### src/rtl/ram_loader_if.sv
// ram_loader_if: byte-stream handshake plus RAM write/readback bus of the program loader.
// master = loader side, slave = stream source / RAM side.
interface ram_loader_if #(
  parameter int ADDR_W = 3
);
  logic              start;
  logic [0:7]        byte_in;
  logic              byte_valid;
  logic              byte_ready;
  logic [0:15]       ram_data;
  logic              ram_load;
  logic [0:ADDR_W-1] ram_address;
  logic [0:15]       ram_out;
  logic              busy;
  logic              done;
  logic [0:15]       checksum;
  logic              verify_err;
  modport master (
    input  start, byte_in, byte_valid, ram_out,
    output byte_ready, ram_data, ram_load, ram_address, busy, done, checksum, verify_err
  );
  modport slave (
    output start, byte_in, byte_valid, ram_out,
    input  byte_ready, ram_data, ram_load, ram_address, busy, done, checksum, verify_err
  );
endinterface

### src/rtl/ram_loader.sv
// ram_loader: packs byte pairs (high first) into words written to RAM from address 0, with running checksum.
// Optional RAM_LOADER_VERIFY_EN reads the RAM back and flags a readback-sum mismatch.
module ram_loader #(
  parameter int ADDR_W = 3,
  parameter int WORDS  = 8
) (
  input logic          clk,
  input logic          rst_n,
  ram_loader_if.master lb
);
`ifdef RAM_LOADER_VERIFY_EN
  typedef enum logic [2:0] {IDLE, RECV_HI, RECV_LO, WRITE, VERIFY, DONE} state_t;
  localparam int CNT_W = ADDR_W + 1;
  logic [CNT_W-1:0] vcnt_q, vcnt_d;
  logic [15:0]      rsum_q, rsum_d;
  logic             verr_q, verr_d;
`else
  typedef enum logic [2:0] {IDLE, RECV_HI, RECV_LO, WRITE, DONE} state_t;
`endif
  state_t            state_q, state_d;
  logic [ADDR_W-1:0] addr_q, addr_d;
  logic [15:0]       data_q, data_d;
  logic [15:0]       sum_q, sum_d;
  logic              done_q, done_d;
  logic              last;
  assign last = addr_q == ADDR_W'(WORDS - 1);
  always_comb begin
    state_d = state_q;
    addr_d  = addr_q;
    data_d  = data_q;
    sum_d   = sum_q;
    done_d  = done_q;
`ifdef RAM_LOADER_VERIFY_EN
    vcnt_d  = vcnt_q;
    rsum_d  = rsum_q;
    verr_d  = verr_q;
`endif
    case (state_q)
      IDLE, DONE: if (lb.start) begin
        state_d = RECV_HI;
        addr_d  = '0;
        sum_d   = '0;
        done_d  = 1'b0;
`ifdef RAM_LOADER_VERIFY_EN
        verr_d  = 1'b0;
`endif
      end
      RECV_HI: if (lb.byte_valid) begin
        data_d[15:8] = lb.byte_in;
        state_d      = RECV_LO;
      end
      RECV_LO: if (lb.byte_valid) begin
        data_d[7:0] = lb.byte_in;
        state_d     = WRITE;
      end
      WRITE: begin
        sum_d = sum_q + data_q;
        if (last) begin
`ifdef RAM_LOADER_VERIFY_EN
          state_d = VERIFY;
          addr_d  = '0;
          vcnt_d  = '0;
          rsum_d  = '0;
`else
          state_d = DONE;
          done_d  = 1'b1;
`endif
        end else begin
          addr_d  = addr_q + 1'b1;
          state_d = RECV_HI;
        end
      end
`ifdef RAM_LOADER_VERIFY_EN
      // address k is on the bus in cycle k; its data returns in cycle k+1
      VERIFY: begin
        vcnt_d = vcnt_q + 1'b1;
        addr_d = last ? addr_q : addr_q + 1'b1;
        rsum_d = vcnt_q != '0 ? rsum_q + lb.ram_out : rsum_q;
        if (vcnt_q == CNT_W'(WORDS)) begin
          verr_d  = rsum_d != sum_q;
          state_d = DONE;
          done_d  = 1'b1;
        end
      end
`endif
      default: state_d = IDLE;
    endcase
  end
  always_ff @(posedge clk or negedge rst_n) begin
    if (!rst_n) begin
      state_q <= IDLE;
      addr_q  <= '0;
      data_q  <= '0;
      sum_q   <= '0;
      done_q  <= 1'b0;
`ifdef RAM_LOADER_VERIFY_EN
      vcnt_q  <= '0;
      rsum_q  <= '0;
      verr_q  <= 1'b0;
`endif
    end else begin
      state_q <= state_d;
      addr_q  <= addr_d;
      data_q  <= data_d;
      sum_q   <= sum_d;
      done_q  <= done_d;
`ifdef RAM_LOADER_VERIFY_EN
      vcnt_q  <= vcnt_d;
      rsum_q  <= rsum_d;
      verr_q  <= verr_d;
`endif
    end
  end
  assign lb.byte_ready  = state_q == RECV_HI || state_q == RECV_LO;
  assign lb.busy        = state_q != IDLE && state_q != DONE;
  assign lb.ram_load    = state_q == WRITE;
  assign lb.ram_address = addr_q;
  assign lb.ram_data    = data_q;
  assign lb.checksum    = sum_q;
  assign lb.done        = done_q;
`ifdef RAM_LOADER_VERIFY_EN
  assign lb.verify_err  = verr_q;
`else
  assign lb.verify_err  = 1'b0;
`endif
endmodule

### src/flat_wrapper.sv
// flat-port wrapper written by rule: the top's interface ports become plain ports
module ram_loader_flat 
#(
  parameter int ADDR_W = 3,
  parameter int WORDS  = 8
)
  (clk, rst_n, lb_start, lb_byte_in, lb_byte_valid, lb_ram_out, lb_byte_ready, lb_ram_data, lb_ram_load, lb_ram_address, lb_busy, lb_done, lb_checksum, lb_verify_err);
  ram_loader_if #(.ADDR_W(ADDR_W)) lb_i ();
  input logic clk;
  input logic rst_n;
  input wire logic [$bits(lb_i.start)-1:0] lb_start;
  input wire logic [$bits(lb_i.byte_in)-1:0] lb_byte_in;
  input wire logic [$bits(lb_i.byte_valid)-1:0] lb_byte_valid;
  input wire logic [$bits(lb_i.ram_out)-1:0] lb_ram_out;
  output wire logic [$bits(lb_i.byte_ready)-1:0] lb_byte_ready;
  output wire logic [$bits(lb_i.ram_data)-1:0] lb_ram_data;
  output wire logic [$bits(lb_i.ram_load)-1:0] lb_ram_load;
  output wire logic [$bits(lb_i.ram_address)-1:0] lb_ram_address;
  output wire logic [$bits(lb_i.busy)-1:0] lb_busy;
  output wire logic [$bits(lb_i.done)-1:0] lb_done;
  output wire logic [$bits(lb_i.checksum)-1:0] lb_checksum;
  output wire logic [$bits(lb_i.verify_err)-1:0] lb_verify_err;
  assign lb_i.start = lb_start;
  assign lb_i.byte_in = lb_byte_in;
  assign lb_i.byte_valid = lb_byte_valid;
  assign lb_i.ram_out = lb_ram_out;
  assign lb_byte_ready = lb_i.byte_ready;
  assign lb_ram_data = lb_i.ram_data;
  assign lb_ram_load = lb_i.ram_load;
  assign lb_ram_address = lb_i.ram_address;
  assign lb_busy = lb_i.busy;
  assign lb_done = lb_i.done;
  assign lb_checksum = lb_i.checksum;
  assign lb_verify_err = lb_i.verify_err;
  ram_loader #(.ADDR_W(ADDR_W), .WORDS(WORDS)) u_core (.clk(clk), .rst_n(rst_n), .lb(lb_i));
endmodule
### config.mk
export PLATFORM = ihp-sg13g2
export DESIGN_NAME = ram_loader_flat
export DESIGN_NICKNAME = d
export VERILOG_FILES = /design/src/rtl/ram_loader_if.sv /design/src/rtl/ram_loader.sv /design/src/flat_wrapper.sv
export SDC_FILE = /design/constraint.sdc
export NUM_CORES = 1
export LEC_CHECK = 0
export ABC_AREA = 1
export BUFFER_PORTS_ARGS = -buffer_cell sg13g2_buf_2
export CAP_MARGIN = 20
export CORE_MARGIN = 20
export CORE_UTILIZATION = 55
export DETAILED_ROUTE_END_ITERATION = 6
export MAX_ROUTING_LAYER = Metal4
export PLACE_DENSITY = 0.85
export SYNTH_ARGS = -nofsm -noshare
export SYNTH_HDL_FRONTEND = slang
export SYNTH_SLANG_ARGS = --single-unit
### constraint.sdc
create_clock -name clk -period 4.45 [get_ports clk]
set_input_delay 0.6675 -clock clk [delete_from_list [all_inputs] [get_ports clk]]
set_output_delay 0.6675 -clock clk [all_outputs]
set_load 0.02 [all_outputs]
Word-level counts from Yosys, hierarchy flattened
Cells that the tools add are included.
- memories kept: 0
- bits in latches: 0
- memory bits (read-only): 0
- flip-flop bits (word level): 39
- output and inout bits: 40
- RAM bits: 0
- muxes and demuxes: 13
- reductions and logical operators: 12
- $lt $le $gt $ge: 0
- div/mod/pow operators: 0
- equality and inequality tests: 11
- multipliers: 0
- bitwise gates (word level): 0
- shift-type cells: 0
- add/sub/neg operators: 2
- operators with widths (cell ; count):
    one-hot mux 16 bit (2 select lines) ; 1
    two-way mux 3 bit ; 6
    adder 16 bit ; 1
    two-way mux 16 bit ; 1
    one-hot mux 3 bit (4 select lines) ; 1
    AND reduction 3 bit ; 3
    != test 2 bit, second input constant ; 4
    == test 3 x 2 -> 1 bit, second input constant ; 2
    == test 3 bit, second input constant ; 2
    one-hot mux 3 bit (2 select lines) ; 1
    AND reduction 2 bit ; 3
    adder 3 x 1 -> 3 bit, second input constant ; 1
    == test 3 x 1 -> 1 bit, second input constant ; 1
    logical NOT 3 bit ; 1
    != test 3 bit, second input constant ; 1
    nonzero test 3 bit ; 1
    two-way mux 1 bit ; 2
    != test 2 x 1 -> 1 bit, second input constant ; 1
    one-hot mux 1 bit (2 select lines) ; 1
    nonzero test 2 bit ; 1
    OR reduction 2 bit ; 1
    logical AND 1 bit ; 1
    logical OR 1 bit ; 1

Logic depth before layout (Yosys ltp)
Gate-level depths: netlist of run 1.
- depth after elaboration: 4
- mapped depth: 21

Worst setup path before layout of run 1
Ideal clock, no wire load.
- path kind: reg2reg
- from: register u_core.data_q[0] (netlist: u_core.lb.ram_data[15])
- to: register u_core.sum_q[15] (netlist: u_core.lb.checksum[0])
- cell stages (with the launch flop): 22
- buffers on the path: 0
- arrival: 1.506 ns
- clock period less this slack: 1.626 ns
- setup time: 0.120 ns
- path slack: 2.824 ns
- cells stage by stage: dfrbpq_1 -> nand2_2 -> o21ai_1 -> nand2_2 -> nand2_2 -> nand2_2 -> nand2_2 -> nand2_2 -> nand3_1 -> nand3_1 -> nand2_2 -> nand3_1 -> nand2_2 -> nand2_2 -> nand2_2 -> nand2_2 -> nand2_2 -> nand3_1 -> nand2_1 -> nand2_1 -> nand3_1 -> nand2_1
- cells in the longest elaborated chain, start to end: 2
- ends and longest elaborated chain (element ; line ; text):
    start: declaration ; ram_loader.sv:22 ; logic [15:0] data_q, data_d;
    start signal: assignment ; ram_loader.sv:104 ; data_q <= data_d;
    adder 16 bit ; ram_loader.sv:57 ; sum_d = sum_q + data_q;
    one-hot mux 16 bit (2 select lines) ; ram_loader.sv:38 ; case (state_q)
    end signal: assignment ; ram_loader.sv:105 ; sum_q <= sum_d;
    end: declaration ; ram_loader.sv:23 ; logic [15:0] sum_q, sum_d;
Every way passes these cells.
A chain may end at the register's enable or synchronous reset.

Worst setup path in the final report of run 1
- from: register u_core.state_q[0]
- to: output lb_ram_load
- cells in the longest elaborated chain, start to end: 1
- ends and longest elaborated chain (element ; line ; text):
    start: declaration ; ram_loader.sv:20 ; state_t state_q, state_d;
    start signal: assignment ; ram_loader.sv:102 ; state_q <= state_d;
    == test 3 x 2 -> 1 bit ; ram_loader.sv:116 ; assign lb.ram_load = state_q == WRITE;
    end: declaration ; flat_wrapper.sv:17 ; output wire logic [$bits(lb_i.ram_load)-1:0] lb_ram_load;
Every way passes these cells.

==> impl_results.md, run 1 <==
* Min-delay worst type: reg -> reg
* Sink Count at 39
* Post-CTS setup buffer count at 0
* PwrDens at approximately 330 nW/um^2
* Hold path depth at 2
* Mapped Nets at 309
* Delay of the slowest cell on the worst path at 0.47 ns
* Initial DRC count at between 90 and 100
* Setup violators final at 0
* Post-synthesis instance total at around 280
* Vias in the first global route at around 1900
* Critical path data arrival time at 1.38 ns
* Hold-fix buffers at CTS at 0
* Vias/cell at around 5.6
* Routed Antenna Nets at 0
* Leak at 0.156 uW
* Clk network pwr share at 0.100
* Final instance area at 4500 sq um
* CTS HTree Levels at 3
* Top Usage Layer GRT: Metal2
* Slew at the pin with the worst max-slew slack at about 0.57 ns
* Synth cell types at 19
* Initial DRT Pass Iterations at 4
* Crit path buf inv count at 3
* Initial Util at 0.583
* Final WL at about 7400 um
* Ys Warns at 1
* FP Rows at 21
* Max Cap Viol at 0
* Seq cells post-synth at 39
* CTS resizes at 0
* Reg clk slew, reported paths at 0.04 ns
* Register Area at 1910 sq um
* Final period util at 0.460
* Vias at slightly below 2000
* N_taps at 0
* Maximum number of pins on one net before global-route repair at 9
* CP Launch Type: flip-flop
* RSZ-0062 raised after global routing: no
* Slowest stage cell, crit path: nor3_1
* Delay-heaviest family, CP: buffers and inverters
* P&R area growth vs syn at 16.4%
* GR Util Metal2 at 0.179
* Chip Height at around 120 um
* Pins over their fanout limit at 0
* Die area at ~15000 sq um
* Metal4 Usage GRT at 0
* CTS tree: built
* Worst R2R Path Depth at 21
* Total track usage at 0.0938
* Fillers at approximately 350
* Min Tclk post-route at approximately 2.0 ns
* CTS root buf: buf_4
* Internal power at around 960 uW
* Routability congestion estimate at around 0.65
* Antenna cell count at 0
* CP Data Required Time at 3.78 ns
* Worst hold endpoint: u_core.lb.done$_DFFE_PN0P_
* Detail Placement HPWL at between 5000 and 6000 um
* Reg-to-reg endpoint: u_core.lb.checksum[0]$_DFFE_PN0P_
* Sw Ratio at 0.355
* Io pins at 68
* Drt drc at 0
* Total grt overflow at 0
* Global-route wire length before repair at between 10000 and 15000 um
* Fmax at 489 MHz
* Port Buffers at 50
* Slew Limit Fails at 0
* Sequential share of the synthesized area at 0.494
* HP Start: u_core.lb.done$_DFFE_PN0P_
* Initial antenna violation count at 0
* Die width at approximately 120 um
* Skew-Pair Late Insertion Delay at 0.22 ns
* Setup Skew at around 0.0033 ns
* R2r setup slk at ~2.7 ns
* Max Buffers Root-to-Sink at 2
* Core area at between 6000 and 7000 sq um
* Worst-path fanout max at 8
* Cell Area, Synth at approximately 3900 sq um
* Placed cell areas at roughly 4400 sq um
* Crit end category: primary output
* Peak supply drop at 0.00475 V
* Worst path cell trace: inv_1 > nor3_1 > buf_1 > buf_2
* Final net count at between 300 and 400
* Share of post-route cells with drive strength above 1 at 0.216
* Sw Pwr at ~530 uW
* Total negative slack at 0 ns
* Crit Reg-Reg Startpoint: u_core.lb.ram_data[15]$_DFFE_PN0P_
* WL/cell at between 20 and 25 um
* CTS buffer count at 9
* Syn Area/Cell at ~14 sq um
* Status: completed
* Part of the power in registers at 0.508
* Combinational power share at 0.392
* Final Hold Viols at 0
* Setup CP Type: reg -> out
* Slew Limit Headroom at 0.771
* Metal3 global-route usage at 0.100
* Footprint of the multi-input gates at around 1700 sq um
## cell type report
cell class | instances | area share
inverters | 40 | 0.0484
repair buffers | 62 | 0.120
tie cells | 1 | 0.00161
flip-flops and latches | 39 | 0.425
clock buffers | 9 | 0.0290
multi-input cells | 196 | 0.375
clock inverters | 1 | 0.00121
## worst reg2reg max path, delay by kind of cell (launching register included)
kind / cells / stage delay (ns)
flops: 1 / 0.22
simple gates: 20 / 1.31
compound gates: 1 / 0.15
## flip-flops by register name, summed over array words and instances, names as in the netlist
signal and count:
u_core.lb.ram_address 3, u_core.state_q 3, u_core.lb.ram_data 16, u_core.lb.done 1
u_core.lb.checksum 16
## stage by stage
stage	hold WS [ns]	std cells	power (uW)	util	setup WS (ns)
after floorplan	0.299	281	1140	-	2.82
after global placement	0.294	338	1330	0.658	2.66
after detailed placement	0.292	338	1350	0.658	2.63
after CTS	0.310	348	1500	0.678	2.38
after global routing	0.335	348	1580	0.678	2.29
final	0.303	348	1490	0.678	2.40
## power groups by stage
stage                     combinational, uW  clock [uW]  sequential, uW
final                                   583         148             756
after global routing                    650         163             770
after CTS                               590         153             757
after detailed placement                587           0             763
after global placement                  568           0             760
after floorplan                         327           0             813
## layout by cell type (no fill, tap or decap)
cell	instances
nor2_1	27
nand2b_1	2
xor2_1	6
nand2b_2	1
dfrbpq_1	39
tielo	1
a21oi_1	12
buf_1	12
o21ai_1	44
xnor2_1	2
nor2b_1	2
nand2_1	66
nand3_1	13
and2_1	2
nand2_2	13
nor2_2	2
nor3_1	4
inv_1	41
buf_4	9
buf_2	50
## how the worst max path moves through the flow
stage,start,endpoint,cells after the start,slack (ns)
6_report,u_core.state_q[0]$_DFFE_PN0P_,lb_ram_load,4,2.40
5_1_grt,u_core.state_q[0]$_DFFE_PN0P_,lb_ram_load,4,2.29
2_1_floorplan,u_core.lb.ram_data[15]$_DFFE_PN0P_,u_core.lb.checksum[0]$_DFFE_PN0P_,21,2.82
4_1_cts,u_core.state_q[0]$_DFFE_PN0P_,lb_ram_load,4,2.38
3_5_place_dp,u_core.state_q[0]$_DFFE_PN0P_,lb_ram_load,4,2.63
3_3_place_gp,u_core.state_q[0]$_DFFE_PN0P_,lb_ram_load,4,2.66
## metal layers
layer | wire length, um | share of wire | up-vias
Metal2 | 4080 | 0.55 | 846
Metal5 | 0 | 0 | -
Metal3 | 3150 | 0.43 | 33
Metal1 | - | - | 1055
Metal4 | 169 | 0.023 | 0
## cells by family after synthesis
kind of cell,share of synthesized area
AND/OR/NAND/NOR,0.275
other,0.00188
flip-flops,0.494
buffers and inverters,0.0676
AO/OA/AOI/OAI,0.131
XOR/XNOR,0.0300
## synthesized netlist by cell type, drive strengths merged
cell type	n	share of area
and2	2	0.0047
nor3	4	0.0094
nand2	79	0.16
a21oi	12	0.028
tielo	1	0.0019
buf	5	0.011
nor2	29	0.056
dfrbpq	39	0.49
o21ai	44	0.10
nor2b	2	0.0047
nand2b	3	0.0085
xor2	6	0.023
xnor2	2	0.0075
nand3	13	0.031
inv	40	0.056
(Power assumes the default switching activity.)
==> run 2: changes to the inputs <==
- CORE_UTILIZATION: 55 -> 53
- PLACE_DENSITY: 0.85 -> 0.82
- clock period: 4.45 -> 2.02 ns (I/O delays scaled with it)
==> run 2 against run 1 <==
Sequential power grew 120%. Via count shrank 2.4%. Flip-flop and latch count is the same. First-iteration DRC count grew 6.3%. Final area grew 0.32%. Count of clock-buffer cells in the layout is the same. Total power grew 120%. Critical path type is now reg -> reg. Largest cell class unchanged. Largest power group unchanged.
==> impl_results.md, run 2 (synthesis gave the netlist of run 1 again) <==
* Hold-fix buffers at CTS at 0 (unchanged)
* CP Launch Type: flip-flop
* Maximum number of pins on one net before global-route repair at 9 (unchanged)
* Drt drc at 0 (unchanged)
* Routability congestion estimate at 0.651 (unchanged)
* Max Cap Viol at 0 (unchanged)
* Slew at the pin with the worst max-slew slack at 0.379 ns (-0.194 ns)
* Routed Antenna Nets at 0 (unchanged)
* Peak supply drop at 0.00766 V (+61%)
* Max Buffers Root-to-Sink at 2 (unchanged)
* Reg clk slew, reported paths at 0.04 ns (about the same)
* Total track usage at 0.0953 (+0.00148)
* PwrDens at 732 nW/um^2 (+120%)
* FP Rows at 21 (unchanged)
* Commonest cells after routing, fill and taps aside: nand2_1, buf_2, o21ai_1
* Io pins at 68 (unchanged)
* N_taps at 0 (unchanged)
* Fmax at approximately 540 MHz
* Chip Height at 125 um (+1.3%)
* Sink Count at 39 (unchanged)
* Die area at 15700 sq um (+2.5%)
* Vias at 1888 (-2.4%)
* Setup CP Type: reg -> reg
* WL/cell at 21.9 um (+2.9%)
* CTS HTree Levels at 3 (unchanged)
* CTS root buf: buf_4
* Port Buffers at 50 (unchanged)
* Final net count at 379 (+0.53%)
* Final period util at 0.908
* Dpl ws at 0.234 ns (-2.40 ns)
* Vias/cell at 5.39 (-2.9%)
* Most common cell after layout, fill and taps aside: nand2_1
* Worst-path fanout max at 4 (-4)
* Post-CTS setup buffer count at 0 (unchanged)
* Initial DRT Pass Iterations at 4 (unchanged)
* Final worst slack at 0.185 ns (-2.22 ns)
* Skew-Pair Late Insertion Delay at 0.22 ns (about the same)
* Antenna cell count at 0 (unchanged)
* WL Metal4 at 115 um (-32%)
* RSZ-0062 raised after global routing: no
* CTS tree: built
* Slew Limit Fails at 0 (unchanged)
* Initial Util at 0.573 (-0.00988)
* Min-delay worst type: in -> reg
* Setup Skew at 0.00435 ns (+0.00109 ns)
* CTS resizes at 0 (unchanged)
* Initial DRC count at 101 (+6.3%)
* Wl on Metal2 at 4240 um (+3.9%)
* Final Hold Viols at 0 (unchanged)
* Status: completed
* Critical path data arrival time at 1.94 ns (+0.56 ns)
* Leak at 0.161 uW (+3.4%)
* Setup violators final at 0 (unchanged)
* Share of post-route cells with drive strength above 1 at 0.214 (-0.00123)
* Final WL at 7660 um (+3.5%)
* Pins over their fanout limit at 0 (unchanged)
* CTS buffer count at 9 (unchanged)
* Vias in the first global route at 1920 (+3.4%)
* Crit end category: flip-flop
* Global-route wire length before repair at 12000 um (+4.1%)
* Initial antenna violation count at 0 (unchanged)
* Core area at 6740 sq um (+1.7%)
* Detail Placement HPWL at 6220 um (+4.8%)
* Die width at 125 um (+1.3%)
* Total negative slack at 0 ns (unchanged)
* CP Data Required Time at 2.13 ns (-1.65 ns)
* Total grt overflow at 0 (unchanged)
* Hold_ws at 0.284 ns (-0.0182 ns)
* P&R area growth vs syn at 16.8%
* Min Tclk post-route at roughly 1.8 ns
* Metal3 WL at 3300 um (+4.8%)
* Slew Limit Headroom at 0.849 (+0.0774)
## run 2: area by class of cell
type                       count  area (sq um)
inverter                      40           218
tie                            1          7.26
timing repair buffer          64           555
multi-input combinational    196          1690
clock inverter                 1          5.44
fill                         354          2230
sequential                    39          1910
clock buffer                   9           131
## run 2: metal layers
metal,vias to the layer above,share of wire,global-route usage
Metal3,22,0.43,0.109
Metal1,1053,-,-
Metal5,-,0,-
Metal4,0,0.015,0
Metal2,813,0.55,0.173
## run 2: worst max-delay path, cell delays in order, from the launching register on
cell	delay, ns
dfrbpq_1	0.23
nand2_2	0.09
o21ai_1	0.16
nand2_2	0.09
nand2_2	0.05
nand2_2	0.06
nand2_2	0.05
nand2_2	0.07
nand3_1	0.06
nand3_1	0.11
nand2_2	0.05
nand3_1	0.15
nand3_1	0.09
nand3_1	0.09
nand2b_1	0.09
nand2_2	0.07
nand2b_2	0.04
nand2_1	0.05
nand2_1	0.04
nand3_1	0.07
nand2_1	0.04
## run 2: through the flow
step / std cells / power (uW) / instance area [sq um] / util
floorplan: 281 / 2510 / 3860 / -
global route: 350 / 3520 / 4510 / 0.669
detailed placement: 339 / 2990 / 4370 / 0.648
global placement: 339 / 2930 / 4370 / 0.648
CTS: 349 / 3320 / 4510 / 0.668
finish: 350 / 3300 / 4510 / 0.669
## run 2: final timing paths
check                                                        start                                end  cells past startpoint  slack, ns
worst max-delay path            u_core.lb.ram_data[15]$_DFFE_PN0P_  u_core.lb.checksum[1]$_DFFE_PN0P_                     20       0.18
worst min-delay path                                 lb_byte_in[3]  u_core.lb.ram_data[4]$_DFFE_PN0P_                      3       0.28
min in group asynchronous                                    rst_n  u_core.lb.ram_data[5]$_DFFE_PN0P_                      1       0.30
max in group asynchronous                                    rst_n  u_core.lb.checksum[4]$_DFFE_PN0P_                      3       1.24
worst max register to register  u_core.lb.ram_data[15]$_DFFE_PN0P_  u_core.lb.checksum[1]$_DFFE_PN0P_                     20       0.18
worst min register to register          u_core.lb.done$_DFFE_PN0P_         u_core.lb.done$_DFFE_PN0P_                      2       0.30
## run 2: report_power, final
group	total, uW	internal [uW]	switching (uW)
Clock	329	165	165
Combinational	1310	474	833
Sequential	1670	1480	189
